### src/rtl/raster_engine.sv
// Frame-buffer rasterizer: CLEAR / PIXEL / LINE / RECT at one pixel write per cycle,
// and FLUSH streams the frame row-major over a valid/ready pixel port.
module raster_engine #(
    parameter int W_BITS   = 3,
    parameter int H_BITS   = 3,
    parameter int PIX_BITS = 4
) (
    input  logic                clk,
    input  logic                rst,
    input  logic                cmd_valid,
    output logic                cmd_ready,
    input  logic [2:0]          cmd_op,
    input  logic [W_BITS-1:0]   cmd_x0,
    input  logic [W_BITS-1:0]   cmd_x1,
    input  logic [H_BITS-1:0]   cmd_y0,
    input  logic [H_BITS-1:0]   cmd_y1,
    input  logic [PIX_BITS-1:0] cmd_color,
    output logic                pix_valid,
    input  logic                pix_ready,
    output logic [PIX_BITS-1:0] pix_data,
    output logic                pix_last
);
    localparam int A_BITS = W_BITS + H_BITS;
    localparam int N_PIX  = 1 << A_BITS;
    localparam int E_BITS = ((W_BITS > H_BITS) ? W_BITS : H_BITS) + 2;

    typedef enum logic [2:0] {
        S_IDLE, S_NOP, S_CLEAR, S_PIXEL, S_LINE, S_RECT, S_STREAM
    } state_t;

    state_t                    state_q, state_d;
    logic                      cmd_ready_q, cmd_ready_d;
    logic [W_BITS-1:0]         x_q, x_d, xmin_q, xmin_d, xend_q, xend_d;
    logic [H_BITS-1:0]         y_q, y_d, yend_q, yend_d;
    logic [PIX_BITS-1:0]       color_q, color_d;
    logic                      sx_q, sx_d, sy_q, sy_d;
    logic signed [E_BITS-1:0]  dx_q, dx_d, dy_q, dy_d, err_q, err_d;
    logic                      pix_valid_q, pix_valid_d, pix_last_q, pix_last_d;
    logic [PIX_BITS-1:0]       pix_data_q, pix_data_d;
    logic [PIX_BITS-1:0]       fb_q [N_PIX];

    logic                      we_s;
    logic [A_BITS-1:0]         addr_next_s;
    logic [W_BITS-1:0]         adx_s;
    logic [H_BITS-1:0]         ady_s;
    logic signed [E_BITS-1:0]  ldx_s, ldy_s, e2_s, err_n_s;

    assign cmd_ready = cmd_ready_q;
    assign pix_valid = pix_valid_q;
    assign pix_data  = pix_data_q;
    assign pix_last  = pix_last_q;

    // Next-state, write-port and stream-register computation.
    always_comb begin
        state_d     = state_q;
        x_d         = x_q;
        y_d         = y_q;
        xmin_d      = xmin_q;
        xend_d      = xend_q;
        yend_d      = yend_q;
        color_d     = color_q;
        sx_d        = sx_q;
        sy_d        = sy_q;
        dx_d        = dx_q;
        dy_d        = dy_q;
        err_d       = err_q;
        pix_valid_d = pix_valid_q;
        pix_data_d  = pix_data_q;
        pix_last_d  = pix_last_q;
        we_s        = 1'b0;
        err_n_s     = err_q;
        addr_next_s = {y_q, x_q} + A_BITS'(1);
        e2_s        = err_q <<< 1;
        adx_s       = (cmd_x1 >= cmd_x0) ? (cmd_x1 - cmd_x0) : (cmd_x0 - cmd_x1);
        ady_s       = (cmd_y1 >= cmd_y0) ? (cmd_y1 - cmd_y0) : (cmd_y0 - cmd_y1);
        ldx_s       = $signed({{(E_BITS-W_BITS){1'b0}}, adx_s});
        ldy_s       = -$signed({{(E_BITS-H_BITS){1'b0}}, ady_s});

        case (state_q)
            S_IDLE: begin
                if (cmd_valid && cmd_ready_q) begin
                    color_d = cmd_color;
                    x_d     = cmd_x0;
                    y_d     = cmd_y0;
                    xend_d  = cmd_x1;
                    yend_d  = cmd_y1;
                    case (cmd_op)
                        3'b001: begin
                            state_d = S_CLEAR;
                            x_d     = '0;
                            y_d     = '0;
                        end
                        3'b010: state_d = S_PIXEL;
                        3'b011: begin
                            state_d = S_LINE;
                            dx_d    = ldx_s;
                            dy_d    = ldy_s;
                            err_d   = ldx_s + ldy_s;
                            sx_d    = (cmd_x1 < cmd_x0);
                            sy_d    = (cmd_y1 < cmd_y0);
                        end
                        3'b100: begin
                            state_d = S_RECT;
                            x_d     = (cmd_x0 < cmd_x1) ? cmd_x0 : cmd_x1;
                            xmin_d  = (cmd_x0 < cmd_x1) ? cmd_x0 : cmd_x1;
                            xend_d  = (cmd_x0 < cmd_x1) ? cmd_x1 : cmd_x0;
                            y_d     = (cmd_y0 < cmd_y1) ? cmd_y0 : cmd_y1;
                            yend_d  = (cmd_y0 < cmd_y1) ? cmd_y1 : cmd_y0;
                        end
                        3'b101: begin
                            state_d     = S_STREAM;
                            x_d         = '0;
                            y_d         = '0;
                            pix_valid_d = 1'b1;
                            pix_data_d  = fb_q[0];
                            pix_last_d  = 1'b0;
                        end
                        default: state_d = S_NOP;
                    endcase
                end else begin
                    state_d = S_IDLE;
                end
            end
            S_NOP: state_d = S_IDLE;
            S_PIXEL: begin
                we_s    = 1'b1;
                state_d = S_IDLE;
            end
            S_CLEAR: begin
                we_s = 1'b1;
                if ((x_q == {W_BITS{1'b1}}) && (y_q == {H_BITS{1'b1}})) begin
                    state_d = S_IDLE;
                end else begin
                    {y_d, x_d} = addr_next_s;
                end
            end
            S_RECT: begin
                we_s = 1'b1;
                if (x_q == xend_q) begin
                    if (y_q == yend_q) begin
                        state_d = S_IDLE;
                    end else begin
                        x_d = xmin_q;
                        y_d = y_q + H_BITS'(1);
                    end
                end else begin
                    x_d = x_q + W_BITS'(1);
                end
            end
            S_LINE: begin
                we_s = 1'b1;
                if ((x_q == xend_q) && (y_q == yend_q)) begin
                    state_d = S_IDLE;
                end else begin
                    // Both Bresenham tests use the pre-update e2.
                    if (e2_s >= dy_q) begin
                        err_n_s = err_n_s + dy_q;
                        x_d     = sx_q ? (x_q - W_BITS'(1)) : (x_q + W_BITS'(1));
                    end else begin
                        x_d = x_q;
                    end
                    if (e2_s <= dx_q) begin
                        err_n_s = err_n_s + dx_q;
                        y_d     = sy_q ? (y_q - H_BITS'(1)) : (y_q + H_BITS'(1));
                    end else begin
                        y_d = y_q;
                    end
                    err_d = err_n_s;
                end
            end
            S_STREAM: begin
                if (pix_ready) begin
                    if (pix_last_q) begin
                        pix_valid_d = 1'b0;
                        state_d     = S_IDLE;
                    end else begin
                        {y_d, x_d} = addr_next_s;
                        pix_data_d = fb_q[addr_next_s];
                        pix_last_d = (addr_next_s == {A_BITS{1'b1}});
                    end
                end else begin
                    state_d = S_STREAM;
                end
            end
            default: state_d = S_IDLE;
        endcase
        cmd_ready_d = (state_d == S_IDLE);
    end

    // Control and stream registers.
    always_ff @(posedge clk or posedge rst) begin
        if (rst) begin
            state_q     <= S_IDLE;
            cmd_ready_q <= 1'b0;
            x_q         <= '0;
            y_q         <= '0;
            xmin_q      <= '0;
            xend_q      <= '0;
            yend_q      <= '0;
            color_q     <= '0;
            sx_q        <= 1'b0;
            sy_q        <= 1'b0;
            dx_q        <= '0;
            dy_q        <= '0;
            err_q       <= '0;
            pix_valid_q <= 1'b0;
            pix_data_q  <= '0;
            pix_last_q  <= 1'b0;
        end else begin
            state_q     <= state_d;
            cmd_ready_q <= cmd_ready_d;
            x_q         <= x_d;
            y_q         <= y_d;
            xmin_q      <= xmin_d;
            xend_q      <= xend_d;
            yend_q      <= yend_d;
            color_q     <= color_d;
            sx_q        <= sx_d;
            sy_q        <= sy_d;
            dx_q        <= dx_d;
            dy_q        <= dy_d;
            err_q       <= err_d;
            pix_valid_q <= pix_valid_d;
            pix_data_q  <= pix_data_d;
            pix_last_q  <= pix_last_d;
        end
    end

    // Single-write-port frame buffer.
    always_ff @(posedge clk or posedge rst) begin
        if (rst) begin
            for (int i = 0; i < N_PIX; i++) begin
                fb_q[i] <= '0;
            end
        end else if (we_s) begin
            fb_q[{y_q, x_q}] <= color_q;
        end else begin
            fb_q[{y_q, x_q}] <= fb_q[{y_q, x_q}];
        end
    end
endmodule

### config.mk
export PLATFORM = asap7
export DESIGN_NAME = raster_engine
export DESIGN_NICKNAME = d
export VERILOG_FILES = /design/src/rtl/raster_engine.sv
export SDC_FILE = /design/constraint.sdc
export NUM_CORES = 1
export LEC_CHECK = 0
export BUFFER_PORTS_ARGS = -buffer_cell BUFx3_ASAP7_75t_R
export CORE_MARGIN = 1.2
export CORE_UTILIZATION = 60
export CORNER = TC
export CTS_CLUSTER_DIAMETER = 10
export CTS_CLUSTER_SIZE = 14
export DETAILED_ROUTE_END_ITERATION = 6
export PLACE_DENSITY = 0.79
export SYNTH_ARGS = -nofsm -noshare
export SYNTH_HDL_FRONTEND = slang
export SYNTH_SLANG_ARGS = --single-unit
### constraint.sdc
# times in ps, capacitances in fF
create_clock -name clk -period 1340 [get_ports clk]
set_input_delay 402 -clock clk [delete_from_list [all_inputs] [get_ports clk]]
set_output_delay 402 -clock clk [all_outputs]
set_load 5 [all_outputs]
### asap7_excerpts/config.mk
# Some lines of asap7/config.mk
# The design's config.mk overrides what is set with ?=.
export DONT_USE_CELLS          = *x1p*_ASAP7* *xp*_ASAP7*
export DONT_USE_CELLS          += SDF* ICG*
export IO_PLACER_H             ?= M4
export IO_PLACER_V             ?= M5
export PLACE_DENSITY ?= 0.60
export MIN_ROUTING_LAYER       ?= M2
export MIN_CLK_ROUTING_LAYER   ?= M4
export MAX_ROUTING_LAYER       ?= M7
### asap7_excerpts/tech.lef
# Some lines of asap7/lef/asap7_tech_1x_201209.lef
LAYER M2
  TYPE ROUTING ;
  DIRECTION HORIZONTAL ;
  WIDTH 0.018 ;
  PITCH 0.045 0.036 ;
END M2
LAYER M3
  TYPE ROUTING ;
  DIRECTION VERTICAL ;
  PITCH 0.036 ;
  WIDTH 0.018 ;
END M3
LAYER M4
  TYPE ROUTING ;
  DIRECTION HORIZONTAL ;
  PITCH 0.048 ;
  WIDTH 0.024 ;
END M4
LAYER M5
  TYPE ROUTING ;
  DIRECTION VERTICAL ;
  PITCH 0.048 ;
  WIDTH 0.024 ;
END M5
LAYER M6
  TYPE ROUTING ;
  DIRECTION HORIZONTAL ;
  PITCH 0.064 ;
  WIDTH 0.032 ;
END M6
LAYER M7
  TYPE ROUTING ;
  DIRECTION VERTICAL ;
  PITCH 0.064 ;
  WIDTH 0.032 ;
  TYPE ROUTING ;
  DIRECTION VERTICAL ;
END M7
# Some lines of asap7/lef/asap7sc7p5t_28_R_1x_220121a.lef
SITE asap7sc7p5t
  CLASS CORE ;
  SIZE 0.054 BY 0.270 ;
END asap7sc7p5t
### asap7_excerpts/setRC.tcl
# Some lines of asap7/setRC.tcl
# kohm/um and fF/um, for estimates until the routed wires are extracted.
set_layer_rc -layer M2 -resistance 4.62311E-02 -capacitance 1.84542E-01
set_layer_rc -layer M3 -resistance 3.63251E-02 -capacitance 1.53955E-01
set_layer_rc -layer M4 -resistance 2.03083E-02 -capacitance 1.89434E-01
set_layer_rc -layer M5 -resistance 1.93005E-02 -capacitance 1.71593E-01
set_layer_rc -layer M6 -resistance 1.18619E-02 -capacitance 1.76146E-01
set_layer_rc -layer M7 -resistance 1.25311E-02 -capacitance 1.47030E-01
set_wire_rc -signal -resistance 3.23151E-02 -capacitance 1.73323E-01
set_wire_rc -clock -resistance 5.13971E-02 -capacitance 1.44549E-01
### asap7_excerpts/cells.lib
/* Excerpt of the cell library that the flow read, with its values unchanged. It holds, for a
   selection of cell families, the type with the most instances after synthesis of the first run.
   Some cells of the worst setup path after synthesis of the first run are included. Delay tables
   are given for some arcs of that path, cut to the rows and columns near its slews and loads. Of an
   arc's conditions, only those that set its delay on the path are kept. All files have the units
   and conditions of the first. Other cells, attributes and tables are omitted. */
/* asap7/lib/NLDM/asap7sc7p5t_AO_RVT_TT_nldm_211120.lib.gz */
library (asap7sc7p5t_AO_RVT_TT_nldm_211120) {
  delay_model : table_lookup;
  capacitive_load_unit (1,ff);
  leakage_power_unit : "1pW";
  time_unit : "1ps";
  voltage_unit : "1V";
  nom_temperature : 25;
  nom_voltage : 0.7;
  operating_conditions (PVT_0P7V_25C) {
    process : 1;
    temperature : 25;
    voltage : 0.7;
  }
  lu_table_template (delay_template_7x7_x1) {
    variable_1 : input_net_transition;
    variable_2 : total_output_net_capacitance;
  }
  cell (AO31x2_ASAP7_75t_R) {
    area : 0.23328;
    pin (Y) {
      direction : output;
      function : "(A1 * A2 * A3) + (B)";
      timing () {
        related_pin : "A1";
        timing_sense : positive_unate;
        timing_type : combinational;
        cell_fall (delay_template_7x7_x1) {
          index_1 ("20, 40, 80");
          index_2 ("2.88, 5.76");
          values ( \
            "24.963, 30.1623", \
            "28.8925, 34.2236", \
            "34.431, 39.9272" \
          );
        }
      }
    }
    pin (A1) {
      direction : input;
      capacitance : 1.10756;
      rise_capacitance : 1.09548;
      fall_capacitance : 1.10756;
    }
    pin (A2) {
      direction : input;
      capacitance : 1.03094;
      rise_capacitance : 1.03094;
      fall_capacitance : 1.02899;
    }
    pin (A3) {
      direction : input;
      capacitance : 1.02065;
      rise_capacitance : 1.02065;
      fall_capacitance : 1.01781;
    }
    pin (B) {
      direction : input;
      capacitance : 0.911775;
      rise_capacitance : 0.911775;
      fall_capacitance : 0.910546;
    }
  }
}
/* asap7/lib/NLDM/asap7sc7p5t_OA_RVT_TT_nldm_211120.lib.gz */
library (asap7sc7p5t_OA_RVT_TT_nldm_211120) {
  lu_table_template (delay_template_7x7_x1) {
    variable_1 : input_net_transition;
    variable_2 : total_output_net_capacitance;
  }
  cell (OA21x2_ASAP7_75t_R) {
    area : 0.10206;
    leakage_power () {
      value : 177.822;
    }
    pin (Y) {
      direction : output;
      function : "(A1 * B) + (A2 * B)";
      timing () {
        related_pin : "B";
        timing_sense : positive_unate;
        timing_type : combinational;
        when : "(A1 * !A2)";
        cell_fall (delay_template_7x7_x1) {
          index_1 ("5, 10, 20");
          index_2 ("1.44, 2.88, 5.76");
          values ( \
            "16.9089, 19.8966, 25.0504", \
            "18.7101, 21.695, 26.8477", \
            "22.3075, 25.2924, 30.4652" \
          );
        }
      }
    }
    pin (A1) {
      direction : input;
      capacitance : 0.554684;
      rise_capacitance : 0.547145;
      fall_capacitance : 0.554684;
    }
    pin (A2) {
      direction : input;
      capacitance : 0.584891;
      rise_capacitance : 0.583924;
      fall_capacitance : 0.584891;
    }
    pin (B) {
      direction : input;
      capacitance : 0.572654;
      rise_capacitance : 0.572654;
      fall_capacitance : 0.565111;
    }
  }
}
/* asap7/lib/NLDM/asap7sc7p5t_SEQ_RVT_TT_nldm_220123.lib */
library (asap7sc7p5t_SEQ_RVT_TT_nldm_220123) {
  cell (DFFASRHQNx1_ASAP7_75t_R) {
    area : 0.37908;
    leakage_power () {
      value : 288.555;
    }
    pin (QN) {
      direction : output;
      function : "IQN";
    }
    pin (CLK) {
      direction : input;
      capacitance : 0.462899;
      rise_capacitance : 0.462899;
      fall_capacitance : 0.461096;
    }
    pin (D) {
      direction : input;
      capacitance : 0.561679;
      rise_capacitance : 0.561679;
      fall_capacitance : 0.558755;
    }
    pin (RESETN) {
      direction : input;
      capacitance : 0.73979;
      rise_capacitance : 0.73979;
      fall_capacitance : 0.737324;
    }
    pin (SETN) {
      direction : input;
      capacitance : 1.07945;
      rise_capacitance : 1.07724;
      fall_capacitance : 1.07945;
    }
    ff (IQN,IQNN) {
      clear : "!SETN";
      clocked_on : "CLK";
      next_state : "!D";
      preset : "!RESETN";
    }
  }
}
/* asap7/lib/NLDM/asap7sc7p5t_SIMPLE_RVT_TT_nldm_211120.lib.gz */
library (asap7sc7p5t_SIMPLE_RVT_TT_nldm_211120) {
  lu_table_template (delay_template_7x7_x1) {
    variable_1 : input_net_transition;
    variable_2 : total_output_net_capacitance;
  }
  cell (AND3x1_ASAP7_75t_R) {
    area : 0.08748;
    pin (Y) {
      direction : output;
      function : "(A * B * C)";
      timing () {
        related_pin : "C";
        timing_sense : positive_unate;
        timing_type : combinational;
        cell_rise (delay_template_7x7_x1) {
          index_1 ("5, 10, 20");
          index_2 ("0.72, 1.44");
          values ( \
            "23.3016, 27.0503", \
            "24.2844, 28.0267", \
            "26.0358, 29.7683" \
          );
        }
      }
    }
    pin (A) {
      direction : input;
      capacitance : 0.589755;
      rise_capacitance : 0.589102;
      fall_capacitance : 0.589755;
    }
    pin (B) {
      direction : input;
      capacitance : 0.553015;
      rise_capacitance : 0.553015;
      fall_capacitance : 0.541101;
    }
    pin (C) {
      direction : input;
      capacitance : 0.55229;
      rise_capacitance : 0.55229;
      fall_capacitance : 0.539277;
    }
  }
  cell (FAx1_ASAP7_75t_R) {
    area : 0.20412;
    pin (CON) {
      direction : output;
      function : "(!A * !B) + (!A * !CI) + (!B * !CI)";
      timing () {
        related_pin : "A";
        timing_sense : negative_unate;
        timing_type : combinational;
        when : "(!B * CI)";
        cell_fall (delay_template_7x7_x1) {
          index_1 ("10, 20, 40");
          index_2 ("1.44, 2.88, 5.76");
          values ( \
            "20.398, 28.7557, 45.3669", \
            "22.9261, 31.3277, 47.9456", \
            "27.4998, 36.1978, 52.8361" \
          );
        }
      }
    }
    pin (SN) {
      direction : output;
      function : "(A * B * !CI) + (A * !B * CI) + (!A * B * CI) + (!A * !B * !CI)";
    }
    pin (A) {
      direction : input;
      capacitance : 1.82696;
      rise_capacitance : 1.82329;
      fall_capacitance : 1.82696;
    }
    pin (B) {
      direction : input;
      capacitance : 1.99671;
      rise_capacitance : 1.99586;
      fall_capacitance : 1.99671;
    }
    pin (CI) {
      direction : input;
      capacitance : 1.49446;
      rise_capacitance : 1.4923;
      fall_capacitance : 1.49446;
    }
  }
  cell (NAND2x1_ASAP7_75t_R) {
    area : 0.08748;
    leakage_power () {
      value : 91.2355;
    }
    pin (Y) {
      direction : output;
      function : "(!A) + (!B)";
    }
    pin (A) {
      direction : input;
      capacitance : 0.990183;
      rise_capacitance : 0.990183;
      fall_capacitance : 0.953971;
    }
    pin (B) {
      direction : input;
      capacitance : 0.990331;
      rise_capacitance : 0.988843;
      fall_capacitance : 0.990331;
    }
  }
  cell (OR3x1_ASAP7_75t_R) {
    area : 0.08748;
    pin (Y) {
      direction : output;
      function : "(A) + (B) + (C)";
      timing () {
        related_pin : "C";
        timing_sense : positive_unate;
        timing_type : combinational;
        cell_fall (delay_template_7x7_x1) {
          index_1 ("20, 40");
          index_2 ("0.72, 1.44, 2.88");
          values ( \
            "31.1625, 34.7543, 40.6799", \
            "34.8504, 38.4776, 44.4442" \
          );
        }
      }
    }
    pin (A) {
      direction : input;
      capacitance : 0.591509;
      rise_capacitance : 0.591509;
      fall_capacitance : 0.589412;
    }
    pin (B) {
      direction : input;
      capacitance : 0.553062;
      rise_capacitance : 0.541743;
      fall_capacitance : 0.553062;
    }
    pin (C) {
      direction : input;
      capacitance : 0.553348;
      rise_capacitance : 0.540973;
      fall_capacitance : 0.553348;
    }
  }
  cell (XNOR2x2_ASAP7_75t_R) {
    area : 0.16038;
    pin (Y) {
      direction : output;
      function : "(A * B) + (!A * !B)";
      timing () {
        related_pin : "B";
        timing_sense : negative_unate;
        timing_type : combinational;
        when : "!A";
        cell_rise (delay_template_7x7_x1) {
          index_1 ("5, 10");
          index_2 ("1.44, 2.88");
          values ( \
            "28.2009, 31.5034", \
            "29.7374, 33.0178" \
          );
        }
      }
    }
    pin (A) {
      direction : input;
      capacitance : 0.972655;
      rise_capacitance : 0.968393;
      fall_capacitance : 0.972655;
    }
    pin (B) {
      direction : input;
      capacitance : 0.940348;
      rise_capacitance : 0.940348;
      fall_capacitance : 0.83577;
    }
  }
}
# After elaboration in Yosys (flattened, before gate mapping)
# Index checks and enable logic that the tools add are counted.
[word_totals]
ff_bits = 300
in_bits = 23
out_inout_bits = 7
wordCells = 228
[classes]
n_addsub = 13
order_cmp = 11
n_reduce_logical = 20
bitwise_logic = 2
n_mux = 74
eq_ne = 28
[ops]
columns = ["operator", "count"]
rows = [
  ["256-bit bitwise mux", 2],
  ["256-bit two-way mux", 1],
  ["3-bit two-way mux", 33],
  ["3-bit case mux with 5 select lines", 4],
  ["4-bit binary-select mux with 6-bit select", 2],
  ["4-bit two-way mux", 9],
  ["5-bit two-way mux", 7],
  ["4-bit demux with 6-bit select", 1],
  ["3-bit == test, second input constant", 7],
  ["2-bit != test, second input constant", 10],
  ["7-bit >= comparator, second input constant", 2],
  ["6-bit inverter with 7-bit output", 2],
  ["3-bit by 2-bit == test with 1-bit output, second input constant", 4],
  ["3-bit less-than comparator", 4],
  ["3-bit case mux with 2 select lines", 2],
  ["3-bit subtractor", 4],
  ["5-bit case mux with 2 select lines", 1],
  ["5-bit AND reduction", 2],
  ["1-bit two-way mux", 9],
  ["9-bit AND reduction", 1],
  ["4-bit case mux with 2 select lines", 1],
  ["4-bit AND reduction", 2],
  ["8-bit AND reduction", 1],
  ["7-bit by 1-bit less-than comparator with 1-bit output, second input constant", 1],
  ["other kinds (24)", 36],
]

# Depth between registers and ports, before layout
# Gate-level depths: netlist of the first run.
[depth]
ltp_word = 8
ltp_mapped = 13
mapped_depth_nobuf = 13

# Least setup slack after synthesis of the first run
# No wires, ideal clock.
[synth_timing]
path_kind = "input to register"
start = "in cmd_x0[0]"
end = "reg err_q[2]"
setup_time_ps = 24.5
path_stages = 13
required_ps = 1315.5
setup_slack_ps = 612.6
arrival_time_ps = 702.9
path_buffers = 1
cell_sequence = "BUFx2 > AO21x1 > AO31x2 > OR3x1 > OA21x2 > XNOR2x2 > FAx1 > INVx1 > AND2x2 > AND3x1 > OA22x2 > AOI211x1 > AOI21x1"
[synth_between]
elab_chain_cells = 6
elab_cells_between_ends = 8
cone_classes = "add/sub (3); order compare (1); mux (4)"
[synth_rtl]
columns = ["element", "line_no", "source"]
rows = [
  ["start, declared", "13", "input logic [W_BITS-1:0] cmd_x0,"],
  ["3-bit subtractor or 3-bit >= comparator (tied branches)", "74", "adx_s = (cmd_x1 >= cmd_x0) ? (cmd_x1 - cmd_x0) : (cmd_x0 - cmd_x1);"],
  ["3-bit two-way mux (*)", "74", ""],
  ["via adx_s[1]", "44", "logic [W_BITS-1:0] adx_s;"],
  ["4-bit by 5-bit adder with 5-bit output (*)", "98", "err_d = ldx_s + ldy_s;"],
  ["5-bit two-way mux (*)", "87", "case (cmd_op)"],
  ["5-bit two-way mux (*)", "81", "if (cmd_valid && cmd_ready_q) begin"],
  ["5-bit case mux with 2 select lines (*)", "79", "case (state_q)"],
  ["end signal, assigned", "222", "err_q <= err_d;"],
  ["end, declared", "37", "logic signed [E_BITS-1:0] dx_q, dx_d, dy_q, dy_d, err_q, err_d;"],
]
# Mark *: on every way through the listed nets, which the timed path passes. The rest lies on a longest branch. The select of a mux whose other input is x is not followed.
# A chain may end at the register's enable or synchronous reset.

# Worst setup path in the final report of the first run
[layout_timing]
start = "reg x_q[1]"
end = "reg fb_q[211] in the netlist's numbering"
[layout_between]
elab_chain_cells = 7
elab_cells_between_ends = 12
cone_classes = "order compare (2); mux (8); bitwise (1); reduce/logical (1)"
[layout_rtl]
columns = ["element", "line_no", "source"]
rows = [
  ["start, declared", "33", "logic [W_BITS-1:0] x_q, x_d, xmin_q, xmin_d, xend_q, xend_d;"],
  ["start signal, assigned", "195", "x_q <= '0;"],
  ["start signal, assigned", "212", "x_q <= x_d;"],
  ["6-bit inverter with 7-bit output (not written as such) (*)", "236, 238", ""],
  ["7-bit >= comparator (not written as such) or 7-bit by 1-bit less-than comparator with 1-bit output (tied branches)", "236, 238", ""],
  ["1-bit logical AND (not written as such)", "236, 238", ""],
  ["4-bit two-way mux (not written as such)", "236, 238", ""],
  ["4-bit demux with 6-bit select", "236, 238", ""],
  ["256-bit bitwise mux (on tied branches)", "238, 236", ""],
  ["256-bit two-way mux (*)", "235", "end else if (we_s) begin"],
  ["end signal, assigned by index", "236", "fb_q[{y_q, x_q}] <= color_q;"],
  ["end signal, assigned by index", "238", "fb_q[{y_q, x_q}] <= fb_q[{y_q, x_q}];"],
  ["end, declared", "40", "logic [PIX_BITS-1:0] fb_q [N_PIX];"],
]
# Mark *: on every way between the ends. The rest lies on a longest branch, timed or not. The select of a mux whose other input is x is not followed.

# Use of the excerpt's cells after synthesis of the first run
[synth_cell_usage]
columns = ["lib_cell", "count", "total_area_um2"]
rows = [
  ["NAND2x1", 353, 30.880],
  ["DFFASRHQNx1", 298, 112.966],
  ["OA21x2", 233, 23.780],
  ["OR3x1", 98, 8.573],
  ["AND3x1", 50, 4.374],
  ["XNOR2x2", 22, 3.528],
  ["AO31x2", 8, 1.866],
  ["FAx1", 4, 0.816],
  ["types not in the excerpt (40)", 1197, 110.954],
  ["all cells", 2263, 297.738],
]

# Cell delays on the worst setup path before layout of the first run
# No wires, ideal clock.
[synth_path_start]
path_kind = "input to register"
input_arrival_ps = 402.0
[synth_path_arcs]
columns = ["lib_cell", "pins", "edge_in_out", "input_slew_ps", "fanout", "load_fF", "cell_delay_ps", "out_arrival_ps"]
rows = [
  ["BUFx2", "A -> Y", "fall -> fall", 0.0, 7, 5.05, 23.8, 425.8],
  ["AO21x1", "A2 -> Y", "fall -> fall", 21.4, 3, 2.77, 31.5, 457.3],
  ["AO31x2", "A1 -> Y", "fall -> fall", 23.0, 8, 5.62, 30.5, 487.8],
  ["OR3x1", "C -> Y", "fall -> fall", 22.8, 1, 0.57, 30.9, 518.7],
  ["OA21x2", "B -> Y", "fall -> fall", 11.0, 1, 0.84, 17.8, 536.5],
  ["XNOR2x2", "B -> Y", "fall -> rise", 9.4, 2, 2.41, 31.8, 568.3],
  ["FAx1", "A -> CON", "rise -> fall", 16.6, 3, 1.50, 22.4, 590.7],
  ["INVx1", "A -> Y", "fall -> rise", 32.4, 2, 1.08, 16.4, 607.1],
  ["AND2x2", "A -> Y", "rise -> rise", 18.5, 2, 1.80, 23.7, 630.8],
  ["AND3x1", "C -> Y", "rise -> rise", 14.2, 1, 0.55, 24.2, 655.0],
  ["OA22x2", "B2 -> Y", "rise -> rise", 11.5, 1, 0.87, 22.0, 677.0],
  ["AOI211x1", "B -> Y", "rise -> fall", 10.8, 1, 0.96, 11.0, 688.0],
  ["AOI21x1", "A2 -> Y", "fall -> rise", 28.9, 1, 0.56, 14.9, 702.9],
]
[synth_path_end]
arrival_time_ps = 702.9
required_ps = 1315.5
setup_slack_ps = 612.6

==> results.md, run 1 <==
- Counting every instance in the synthesized netlist gives 2263.
- The sum of routed wire length over all layers is 7364 um.
- The critical path required time is 1423 ps.
- The count of yosys warnings during synthesis is 1.
- For the pin with the worst max-slew slack, the measured transition is 287.4 ps.
- The initial DRC count is 762.
- Dividing the final minimum period by the clock period gives 55.62%.
- The arrival time at the worst endpoint is 828 ps.
- The cell repeated most along the worst path is OA211x2_ASAP7_75t_R.
- The mapped netlist covers 297.7 um2.
- The number of hold-repair buffers added at the cts stage is 0.
- After detailed routing, the average wire length per cell comes to 2.839 um.
- For flop-to-flop paths, the worst setup slack is 595 ps.
- The relative slew slack is 10.20%.
- The later-pin clock latency in the skew report is 100 ps.
- The number of placed instances, taps included, is 2565.
- The synthesized design contains 298 register bits.
- The average cell area after synthesis is 0.1316 um2.
- VDD sags by at most 2.773 mV.
- The post-detailed-route count of antenna-violating nets is 0.
- Pin placement for this block handled 30 I/O pins.
- The worst hold path belongs to the class register to register.
- For this run, the top clock speed supported by timing is 1.342 GHz.
- The via count of the first global-routing pass is 19290.
- The total leakage power is 199.6 nW.
- After floorplanning, the core was sized to cover 485.4 um2.
- The proportion of register bits with asynchronous set or reset after synthesis is 100.0%.
- The share of layout cells above drive strength 1 is 27.14%.
- The layout overhead on the synthesized area is 4.569%.
- The endpoint identified for the worst register-to-register timing path is fb_q[211].
- The beginning of the worst register-to-register path is x_q[1].
- The last weighted congestion value of the routability-driven placer is 0.6074.
- Summing all flip-flop and latch instances after layout gives 113.0 um2.
- The number of inserted diodes is 0.
- The initial core utilization is 61.34%.
- TritonCTS built the clock tree.
- Across the run, the number of max-cap violations was 0.
- The detailed router placed 22680 vias in this run.
- The power density over cell area is 6760 mW/mm2.
- For this design, the slowest cell found on the critical path is OA211x2_ASAP7_75t_R.
- The final clock skew is 12.74 ps.
- Detailed placement ended at an HPWL of 4739 um.
- In this run the number of H-tree levels came out at 1.
- The worst setup path is captured at a register.
- The total global routing track utilization is 14.05%.
- The setup path with the least slack is of type register to register.
- The worst min-delay path endpoint is yend_q[0].
- After the last flow step, the layout net total stands at 2458.
- The register clock-pin slew on the reported worst setup and hold paths is 14 ps.
- Setup violations remaining at the end of the flow were counted as 0.
- Entering global routing, the biggest net connects 128 pins.
- The total buffers and inverters traversed by the critical path is 2.
- The largest fanout on the critical path is 127.
- The count of standard-cell rows is 81.
- After detailed routing, the number of remaining DRC violations is 0.
- In this run, CTS created clock tree buffers numbering 25.
- CTS placed an instance of BUFx8_ASAP7_75t_R at the clock tree root.
- The top flip-flop cell by instance count after synthesis is DFFASRHQNx1_ASAP7_75t_R.
- The full die area is 608.9 um2.
- The run finished with clean final reports.
- The number of endpoints with negative hold slack in the final report is 0.
- After detailed routing, the number of vias per cell comes to 8.741.
- The first global-routing pass estimated 11030 um of wire.
- The critical path launch point type is a register.
- Buffers added to address setup during post-CTS repair amount to 0.
- The routed design could run at a clock period as short as 745.3 ps.
- The total overflow left after global routing is 0.
- The count of buffers added on input and output ports is 29.
- Summing all multi-input logic gate instances after layout gives 159.0 um2.
- The signal on the critical path passes through BUFx3, BUFx6f, NAND2x1, OA211x2, OR3x1, OA211x2, OR5x1, OA211x2, OA21x2.
- Once the clock tree was built, the resizer swapped 0 gates to a different size.
- The sequential cell area fraction in the yosys report is 37.94%.
- Once layout is complete, the cells apart from fillers number 2594.
- The depth of the worst hold-timing path is 1.
- In this run the most critical hold path is launched from yend_q[0].
- Summed over all failing endpoints, the final setup total negative slack is 0 ps.
- The delay contributed by the slowest stage of the critical path is 129 ps.
- The distinct cell type count of the synthesized netlist is 48.
- Among cell families on the critical path, the largest total delay comes from compound AO/OA/AOI/OAI gates.
- Counting every sink on the clock net gives 298.
- The max-slew violation count is 0.
- Setup repair after global routing left no endpoint under its margin.
- Measured along the x axis, the die boundary spans 24.68 um.
- The longest clock path from root to sink contains 3 buffers.
- The layout has 2495 filler cells.
- The die boundary height is 24.68 um.
- The number of cells on the worst reg-to-reg path is 9.
- The count of TritonRoute iterations in the first routing pass is 7.
==> how the worst max path moves through the flow <==
stage	startpoint	slack, ps	endpoint	depth (start not counted)
6_report	x_q[1]	595	fb_q[211]	9
5_1_grt	x_q[1]	605	fb_q[211]	9
4_1_cts	x_q[1]	642	fb_q[220]	10
3_5_place_dp	cmd_x1[0]	579	err_q[2]	13
3_3_place_gp	cmd_x1[0]	586	err_q[2]	13
2_1_floorplan	rst	113	cmd_ready	1
==> per-layer routing <==
| metal | vias up | global-route usage (%) | routed length (um) |
|---|---|---|---|
| M7 | - | 0 | 0 |
| M6 | 0 | 0 | 0 |
| M5 | 0 | 2.547 | 223 |
| M4 | 209 | 3.675 | 1148 |
| M3 | 2191 | 29.09 | 3653 |
| M2 | 12490 | 33.49 | 2338 |
| M1 | 7784 | - | - |
==> cell type report <==
cell class,count,share of cell area [%]
Sequential cell,298,36.28
Clock buffer,25,2.435
Inverter,201,2.861
Timing Repair Buffer,47,1.545
Tie cell,298,4.187
Clock inverter,3,0.1030
Tap cell,162,1.517
Multi-Input combinational cell,1560,51.07
==> placed cells by master (no fill, tap or decap), types with 4 or more instances in the layout <==
cell type,instances
AOI211x1_ASAP7_75t_R,19
OR4x1_ASAP7_75t_R,27
AO22x1_ASAP7_75t_R,6
OA211x2_ASAP7_75t_R,186
NOR2x1_ASAP7_75t_R,118
AND2x2_ASAP7_75t_R,74
OAI21x1_ASAP7_75t_R,22
BUFx3_ASAP7_75t_R,40
AO31x2_ASAP7_75t_R,8
AOI22x1_ASAP7_75t_R,5
AO32x1_ASAP7_75t_R,14
TIEHIx1_ASAP7_75t_R,298
AND3x1_ASAP7_75t_R,50
FAx1_ASAP7_75t_R,4
AOI21x1_ASAP7_75t_R,40
BUFx6f_ASAP7_75t_R,6
OA33x2_ASAP7_75t_R,5
AO211x2_ASAP7_75t_R,4
BUFx16f_ASAP7_75t_R,22
OAI22x1_ASAP7_75t_R,4
XNOR2x2_ASAP7_75t_R,22
OR3x1_ASAP7_75t_R,98
DFFASRHQNx1_ASAP7_75t_R,298
INVx1_ASAP7_75t_R,196
OA31x2_ASAP7_75t_R,6
AND4x1_ASAP7_75t_R,7
XOR2x2_ASAP7_75t_R,5
OA21x2_ASAP7_75t_R,233
NAND2x1_ASAP7_75t_R,353
OR2x2_ASAP7_75t_R,23
AO21x1_ASAP7_75t_R,171
AO221x1_ASAP7_75t_R,32
==> cell families after synthesis <==
logic type	count (synthesis)	synth area share (%)
other cells	1	0.01469
compound gates	765	28.84
simple gates	762	22.75
xor+xnor	27	1.454
flops	298	37.94
buf+inv	404	8.643
fa+ha+maj	6	0.3624
==> per-stage QoR <==
| step | instance area [um2] | total power [mW] | util [%] | setup WS, ps | hold WS [ps] |
|---|---|---|---|---|---|
| 2_1_floorplan | 310.7 | 1.750 | - | 112.8 | 55.94 |
| 5_1_grt | 311.3 | 2.160 | 64.14 | 605.4 | 63.70 |
| 6_report | 311.3 | 2.105 | 64.14 | 594.7 | 61.34 |
| 3_3_place_gp | 303.0 | 1.843 | 62.43 | 585.6 | 60.92 |
| 3_5_place_dp | 303.0 | 1.857 | 62.43 | 578.9 | 61.49 |
| 4_1_cts | 310.9 | 2.078 | 64.05 | 641.5 | 61.18 |
==> Yosys cell counts, drive strengths merged (3+ instances only) <==
master / number / area, um2
AND2: 74 / 6.474
AND3: 50 / 4.374
AND4: 7 / 0.7144
AO21: 171 / 14.96
AO211: 4 / 0.9331
AO22: 7 / 0.9331
AO221: 32 / 4.666
AO31: 8 / 1.866
AO32: 14 / 1.633
AOI21: 40 / 4.666
AOI211: 19 / 3.324
AOI22: 5 / 0.7290
BUF: 203 / 16.93
DFFASRHQN: 298 / 113.0
FA: 4 / 0.8165
INV: 201 / 8.806
NAND2: 355 / 31.17
NOR2: 118 / 10.32
OA21: 233 / 23.78
OA211: 186 / 21.70
OA222: 3 / 0.5249
OA31: 6 / 1.312
OA33: 5 / 0.7290
OAI21: 22 / 2.566
OAI22: 4 / 0.5832
OR2: 23 / 2.012
OR3: 99 / 8.675
OR4: 27 / 2.756
OR5: 3 / 0.3499
XNOR2: 22 / 3.528
XOR2: 5 / 0.8019
==> worst reg2reg max path, stage by stage, from the launching register on <==
cell                     delay (ps)
DFFASRHQNx1_ASAP7_75t_R          73
BUFx3_ASAP7_75t_R                74
BUFx6f_ASAP7_75t_R              116
NAND2x1_ASAP7_75t_R              94
OA211x2_ASAP7_75t_R              47
OR3x1_ASAP7_75t_R                31
OA211x2_ASAP7_75t_R              39
OR5x1_ASAP7_75t_R                45
OA211x2_ASAP7_75t_R             129
OA21x2_ASAP7_75t_R               82
==> state kept, by name (all words and copies together), names as in the netlist, 4 cells and up <==
register,flops
color_q,4
pix_data,4
err_q,4
fb_q,256
dy_q,4
==> power by group <==
part	total, mW	internal (mW)	leakage (nW)	switching (mW)
Clock	0.220	0.121	12.4	0.0987
Combinational	1.31	0.577	136	0.731
Sequential	0.577	0.447	51.4	0.130
Total	2.10	1.15	200	0.959
Power figures use the tool's default switching activity.
==> inputs of run 2 (changes only) <==
- CORE_UTILIZATION: 60 -> 58
- PLACE_DENSITY: 0.79 -> 0.8
- clock period: 1340 -> 658 ps (I/O delays scaled with it)
==> run 2 against run 1 <==
Against the previous run:
- sequential power rose by 110%
- the run now ends with max-slew violations unresolved
- highest routed layer is now M6
- wire length rose by 2.3%
- power rose by 110%
- first-iteration DRC count fell by 2.2%
==> results.md, run 2 (synthesis results as in run 1) <==
- The flow ran to the end, but the final reports show violations.
- The checks that failed: max-slew violations.
- The deepest clock path buffer count came to 3 (unchanged).
- The later-pin clock latency in the skew report came to 102 ps (+2 ps).
- The number of cells traversed by the worst register-to-register path is 8 (-1).
- The final clock skew is 13.45 ps (+0.7073 ps).
- The CTS tree is done.
- The worst setup path is of the register to register kind.
- The net count reported at finish is 2473 (+0.61%).
- The post-detailed-route count of antenna-violating nets is 0 (unchanged).
- The global-route wire length before repair is 11270 um (+2.2%).
- The kind of capture point of the worst setup path is a register.
- The arrival time at the worst endpoint is 738 ps (-90 ps).
- The number of inserted diodes is 0 (unchanged).
- The cell at the root of the clock tree is BUFx8_ASAP7_75t_R.
- The share of layout cells above drive strength 1 is 27.67% (+0.54 points).
- The commonest non-fill, non-tap cell in the layout is NAND2x1_ASAP7_75t_R.
- The initial DRC count is 745 (-2.2%).
- The maximum vdd drop is 6.750 mV (+140%).
- The via count is 22810 (+0.60%).
- The post-layout total power is 4.382 mW (+110%).
- The number of DRC violations after detailed routing came to 0 (unchanged).
- The horizontal extent of the die is 25.06 um (+1.5%).
- The number of endpoints with negative hold slack in the final report is 0 (unchanged).
- The number of max-cap violations came to 0 (unchanged).
- The maximum number of pins on one net before global-route repair is 140 (+9.4%).
- The number of sinks on the clock net is 298 (unchanged).
- The multi-input logic area was 159.0 um2 (unchanged).
- The relative slew slack is -23.29% (-33 points).
- The number of buffers added by the clock tree synthesis step is 26 (+4.0%).
- The area of placed instances is 305.1 um2 (+0.68%).
- The full die area came to 627.9 um2 (+3.1%).
- The ratio of final minimum period to clock period is 99.17% (+44 points).
- The flip-flop and latch area came to 113.0 um2 (unchanged).
- The count of standard-cell rows is 83 (+2.5%).
- In the layout the commonest cells are NAND2x1_ASAP7_75t_R, DFFASRHQNx1_ASAP7_75t_R, TIEHIx1_ASAP7_75t_R.
- The power density over cell area came to 13940 mW/mm2 (+110%).
- The via count of the first global-routing pass is 19580 (+1.5%).
- The detailed-placement wirelength estimate is 5058 um (+6.7%).
- The achievable frequency is 1.533 GHz (+14%).
- The number of levels in the clock H-tree is 1 (unchanged).
- The last weighted congestion value of the routability-driven placer is 0.6365 (+4.8%).
- The core occupancy in the finished layout is 62.13% (-2.0 points).
- The transition at the pin with the smallest max-transition slack came to 394.5 ps (+107.2 ps).
- Setup repair after global routing left no endpoint under its margin.
- The critical path launch point type is a register.
- Relative to the synthesized area, the layout overhead comes to 5.558%.
- The largest register by flop count is fb_q.
- The register clock-pin slew on the reported worst setup and hold paths is 15 ps (about the same).
- The global-route congestion overflow total is 0 (unchanged).
- The number of port buffers is 29 (unchanged).
- The total leakage power came to 203.4 nW (+1.9%).
- The number of hold-repair buffers added at the cts stage is 0 (unchanged).
- The I/O pin count is 30 (unchanged).
- The post-route setup TNS was 0 ps (unchanged).
- The number of buffers added for setup after CTS is 0 (unchanged).
- The routed wirelength normalized by instance count is 2.881 um (+1.5%).
- The sum of routed wire length over all layers is 7537 um (+2.3%).
- The post-route minimum period came to 652.5 ps (-92.76 ps).
- The die boundary height came to 25.06 um (+1.5%).
- The flip-flop count of the largest register, all copies and words added is 256 (unchanged).
- The least setup slack across all paths after layout was 5.474 ps (-589.2 ps).
- The max-slew violation count is 70 (+70).
- The total of fill cells in the finished design was 2556 (+2.4%).
- The total global routing track utilization is 14.20% (+0.15 points).
- The count of TritonRoute iterations in the first routing pass is 5 (-2).
- The largest fanout on the critical path was 139 (+9.4%).
- The setup slack after placement is 100.2 ps (-478.7 ps).
- The average via count per standard cell came to 8.720 (-0.25%).
- The core area is 505.8 um2 (+4.2%).
- The critical path required time is 744 ps (-679 ps).
- The initial core utilization is 58.86% (-2.5 points).
- The post-layout instance area is 314.3 um2 (+0.95%).
- In this run the worst hold path is classified as register to register.
- The count of instances resized after the clock tree is built is 0 (unchanged).
- The depth of the worst hold-timing path is 1 (unchanged).
- The setup violation total in the final timing report is 0 (unchanged).
[run 2: changes by cell type in the layout (fill, tap and decap cells not counted), moves of 2 or more]
| cell | before | now |
|---|---|---|
| BUFx3_ASAP7_75t_R | 40 | 48 |
| BUFx6f_ASAP7_75t_R | 6 | 10 |
| INVx4_ASAP7_75t_R | 3 | 1 |
| BUFx10_ASAP7_75t_R | 0 | 5 |
| BUFx16f_ASAP7_75t_R | 22 | 24 |
[run 2: worst paths after layout]
kind                       startpoint         to  slack [ps]
setup / recovery               x_q[1]  fb_q[211]           5
setup reg to reg               x_q[1]  fb_q[211]           5
min in group asynchronous         rst  fb_q[120]         112
max in group asynchronous         rst    dy_q[1]         378
hold reg to reg             xend_q[1]  xend_q[1]          61
hold / removal              xend_q[1]  xend_q[1]          61
[run 2: layout make-up]
cell class,count,area share [%]
Multi-Input combinational cell,1560,50.59
Inverter,201,2.853
Timing Repair Buffer,61,1.995
Sequential cell,298,35.94
Clock buffer,30,2.802
Tie cell,298,4.147
Clock inverter,2,0.1299
Tap cell,166,1.540
[run 2: layer usage]
| metal | GRT usage [%] | up-vias | wire [um] |
|---|---|---|---|
| M7 | 0 | - | 0 |
| M6 | 0 | 0 | 8 |
| M5 | 2.814 | 12 | 247 |
| M4 | 4.938 | 241 | 1344 |
| M3 | 28.43 | 2248 | 3618 |
| M2 | 33.53 | 12490 | 2319 |
| M1 | - | 7817 | - |
[run 2: worst max-delay path, stage by stage (launching register included)]
cell	delay, ps
DFFASRHQNx1_ASAP7_75t_R	87
BUFx10_ASAP7_75t_R	50
OA211x2_ASAP7_75t_R	94
OR3x1_ASAP7_75t_R	31
OA211x2_ASAP7_75t_R	38
OR5x1_ASAP7_75t_R	44
OA211x2_ASAP7_75t_R	74
BUFx6f_ASAP7_75t_R	54
OA21x2_ASAP7_75t_R	36
[run 2: power breakdown]
part	internal (mW)	switching (mW)
Sequential	0.911	0.275
Clock	0.284	0.208
Combinational	1.21	1.49
[run 2: stage by stage]
step / hold slack, ps / cells
floorplan: 55.94 / 2560
global placement: 60.18 / 2584
detailed placement: 60.79 / 2584
CTS: 60.85 / 2616
global route: 62.50 / 2616
finish: 60.64 / 2616
==> inputs of run 3 (changes only) <==
- ABC_AREA: unset -> 1
- CTS_CLUSTER_SIZE: 14 -> 12
- PLACE_DENSITY: 0.8 -> 0.79
==> run 3 against run 2 <==
Against the previous run:
- the flow still finishes with violations (max-slew violations)
- combinational power is 4% lower
- sequential power is 16% lower
- clock power shrank 1%
- die area rose by 5.2%
- critical path depth up 2
- global-route usage is 1.5 points lower
- via count is 3.5% lower
- synthesized cell count increased by 5.2%
- sequential share of layout area is 1.5 points lower
- largest cell class unchanged
- largest power group unchanged
==> results.md, run 3 <==
- The number of DRC violations after detailed routing is 0 (unchanged).
- The sum of routed wire length over all layers was 7036 um (-6.6%).
- The root buffer cell chosen for the clock tree is BUFx8_ASAP7_75t_R.
- The post-layout instance area was 328.2 um2 (+4.4%).
- The type of the most critical hold path is register to register.
- The deepest clock path buffer count is 3 (unchanged).
- The critical path in this run is classified as register to register.
- The number of max-cap violations is 0 (unchanged).
- Setup repair after global routing left no endpoint under its margin.
- The average cell area after synthesis came to 0.1323 um2 (+0.55%).
- The total of fill cells in the finished design is 2682 (+4.9%).
- The flop and latch count out of synthesis is 298 (unchanged).
- The horizontal extent of the die is 25.70 um (+2.6%).
- The ratio of final minimum period to clock period was 86.49% (-13 points).
- The critical path required time is 743 ps (about the same).
- The full die area is 660.7 um2 (+5.2%).
- The routed length on M4 is 938 um (-30%).
- The number of hold-repair buffers added at the cts stage is 0 (unchanged).
- The total standard cell area after synthesis came to 315.0 um2 (+5.8%).
- The checks that failed: max-slew violations.
- The routed wirelength normalized by instance count is 2.551 um (-11%).
- The max-slew violation count is 61 (-13%).
- The initial core utilization was 59.11% (+0.25 points).
- The post-route setup TNS came to 0 ps (unchanged).
- The instance count of the mapped netlist is 2381 (+5.2%).
- The flip-flop count of the largest register, all copies and words added was 256 (unchanged).
- The largest register by flop count is fb_q.
- The number of buffers added by the clock tree synthesis step is 28 (+7.7%).
- The last weighted congestion value of the routability-driven placer was 0.5948 (-6.6%).
- The worst setup path is captured at a register.
- The CTS tree is done.
- The count of TritonRoute iterations in the first routing pass is 6 (+1).
- The I/O pin count came to 30 (unchanged).
- By area the synthesized netlist is led by DFFASRHQNx1_ASAP7_75t_R, AOI21x1_ASAP7_75t_R, NOR2x1_ASAP7_75t_R.
- The largest fanout on the critical path was 112 (-19%).
- The proportion of register bits with asynchronous set or reset after synthesis is 100.0% (unchanged).
- The length of routed wiring on M2 is 2269 um (-2.2%).
- The area share of the leading cell type in the synthesized netlist was 35.86% (-2.1 points).
- The most frequently used cell type in the post-synthesis netlist is NOR2x1_ASAP7_75t_R.
- The number of port buffers is 29 (unchanged).
- The number of inserted diodes is 0 (unchanged).
- The worst hold slack across all endpoints is 57.32 ps (-3.315 ps).
- The number of endpoints with negative hold slack in the final report is 0 (unchanged).
- The initial DRC count was 432 (-42%).
- The count of instances resized after the clock tree is built is 0 (unchanged).
- The via count of the first global-routing pass came to 20100 (+2.7%).
- The later-pin clock latency in the skew report is 101 ps (about the same).
- The routed length on M3 was 3605 um (-0.36%).
- The number of levels in the clock H-tree was 1 (unchanged).
- The sequential cell area fraction in the yosys report is 35.86% (-2.1 points).
- The power density over cell area is 12430 mW/mm2 (-11%).
- The arrival time at the worst endpoint is 655 ps (-84 ps).
- The setup violation total in the final timing report came to 0 (unchanged).
- The maximum vdd drop was 5.143 mV (-24%).
- The cell taking the most area after synthesis is DFFASRHQNx1_ASAP7_75t_R.
- The number of sinks on the clock net is 298 (unchanged).
- The via count is 22010 (-3.5%).
- The net count reported at finish is 2615 (+5.7%).
- The total leakage power is 204.1 nW (+0.33%).
- The detailed-placement wirelength estimate is 4837 um (-4.4%).
- The average via count per standard cell was 7.980 (-8.5%).
- The achievable frequency was 1.757 GHz (+15%).
- The global-route congestion overflow total is 0 (unchanged).
- The count of standard-cell rows was 85 (+2.4%).
- The register clock-pin slew on the reported worst setup and hold paths is 13 ps (-2 ps).
- Relative to the synthesized area, the layout overhead comes to 4.198%.
- For this run, the leading register cell type out of synthesis is DFFASRHQNx1_ASAP7_75t_R.
- The transition at the pin with the smallest max-transition slack came to 384.9 ps (-9.580 ps).
- The run finished, with violations left.
- The core area is 532.9 um2 (+5.3%).
- The area of placed instances is 319.1 um2 (+4.6%).
- The relative slew slack is -20.30% (+3.0 points).
- The post-detailed-route count of antenna-violating nets is 0 (unchanged).
- The number of buffers added for setup after CTS came to 0 (unchanged).
- The count of yosys warnings during synthesis came to 1 (unchanged).
- The total global routing track utilization is 12.71% (-1.5 points).
- The final clock skew is 11.99 ps (-1.457 ps).
- The commonest non-fill, non-tap cell in the layout is NOR2x1_ASAP7_75t_R.
- The die boundary height is 25.70 um (+2.6%).
- The global-route wire length before repair is 10950 um (-2.8%).
- The share of layout cells above drive strength 1 is 7.612% (-20 points).
- By count the netlist is led by NOR2x1_ASAP7_75t_R, INVx1_ASAP7_75t_R, AOI21x1_ASAP7_75t_R.
- In the layout the commonest cells are NOR2x1_ASAP7_75t_R, INVx1_ASAP7_75t_R, AOI21x1_ASAP7_75t_R.
- The post-route minimum period is 569.1 ps (-83.45 ps).
- The critical path launch point type is a register.
- The maximum number of pins on one net before global-route repair was 122 (-13%).
- The distinct cell type count of the synthesized netlist was 43 (-10%).
[run 3: cells by family (layout without fill, tap and decap cells)]
logic type | after synthesis | in the layout | share of synthesized area (%)
adders and majority gates | 6 | 6 | 0.3425
and+or+nand+nor | 762 | 762 | 22.07
AOI/OAI and AO/OA | 766 | 766 | 29.45
buffers and inverters | 532 | 442 | 11.45
other | 1 | 298 | 0.01389
xor gates and xnor gates | 16 | 16 | 0.8193
DFF | 298 | 298 | 35.86
[run 3: critical path: stages (launching register included)]
cell and delay, ps:
DFFASRHQNx1_ASAP7_75t_R 71, INVx3_ASAP7_75t_R 56, NOR2x2_ASAP7_75t_R 23, BUFx10_ASAP7_75t_R 43, AO22x1_ASAP7_75t_R 71, OR3x1_ASAP7_75t_R 34, AOI21x1_ASAP7_75t_R 19, AOI21x1_ASAP7_75t_R 18
AOI21x1_ASAP7_75t_R 16, BUFx3_ASAP7_75t_R 75, AOI21x1_ASAP7_75t_R 23
[run 3: where the power goes]
part / switching, mW / internal (mW)
Combinational: 1.80 / 0.801
Clock: 0.205 / 0.282
Sequential: 0.148 / 0.847
Total: 2.15 / 1.93
[run 3: path summary, 6_finish.rpt]
kind / start / cells after the start / end / slack, ps
max in group asynchronous: rst / 3 / fb_q[183] / 359
worst min register to register: xmin_q[2] / 1 / xmin_q[2] / 57
worst max-delay path: x_q[0] / 10 / fb_q[186] / 89
min in group asynchronous: rst / 2 / err_q[0] / 107
worst min-delay path: xmin_q[2] / 1 / xmin_q[2] / 57
worst max register to register: x_q[0] / 10 / fb_q[186] / 89
[run 3: layout make-up]
type / count / area, um2 / area share, %
Multi-Input combinational cell: 1550 / 165.9 / 50.55
Sequential cell: 298 / 113.0 / 34.42
Inverter: 346 / 15.47 / 4.713
Tie cell: 298 / 13.03 / 3.971
Clock buffer: 29 / 8.719 / 2.656
Timing Repair Buffer: 66 / 6.765 / 2.061
Tap cell: 170 / 4.957 / 1.510
Clock inverter: 1 / 0.3791 / 0.1155
[run 3: metrics by stage]
step	power, mW	utilization, %	cells	setup WS [ps]
global placement	3.535	59.88	2728	114.6
finish	4.079	61.59	2758	88.92
detailed placement	3.568	59.88	2728	107.1
CTS	4.058	61.59	2758	134.4
floorplan	3.555	-	2678	56.04
global route	4.216	61.59	2758	86.66
[run 3: metal layers]
layer  part of all wire, %  global-route usage (%)  up-vias
M6                       0                       0        0
M7                       0                       0        -
M2                      32                   29.93    12250
M4                      13                   2.322      188
M5                     3.2                   2.600        2
M1                       -                       -     7868
M3                      51                   26.94     1699
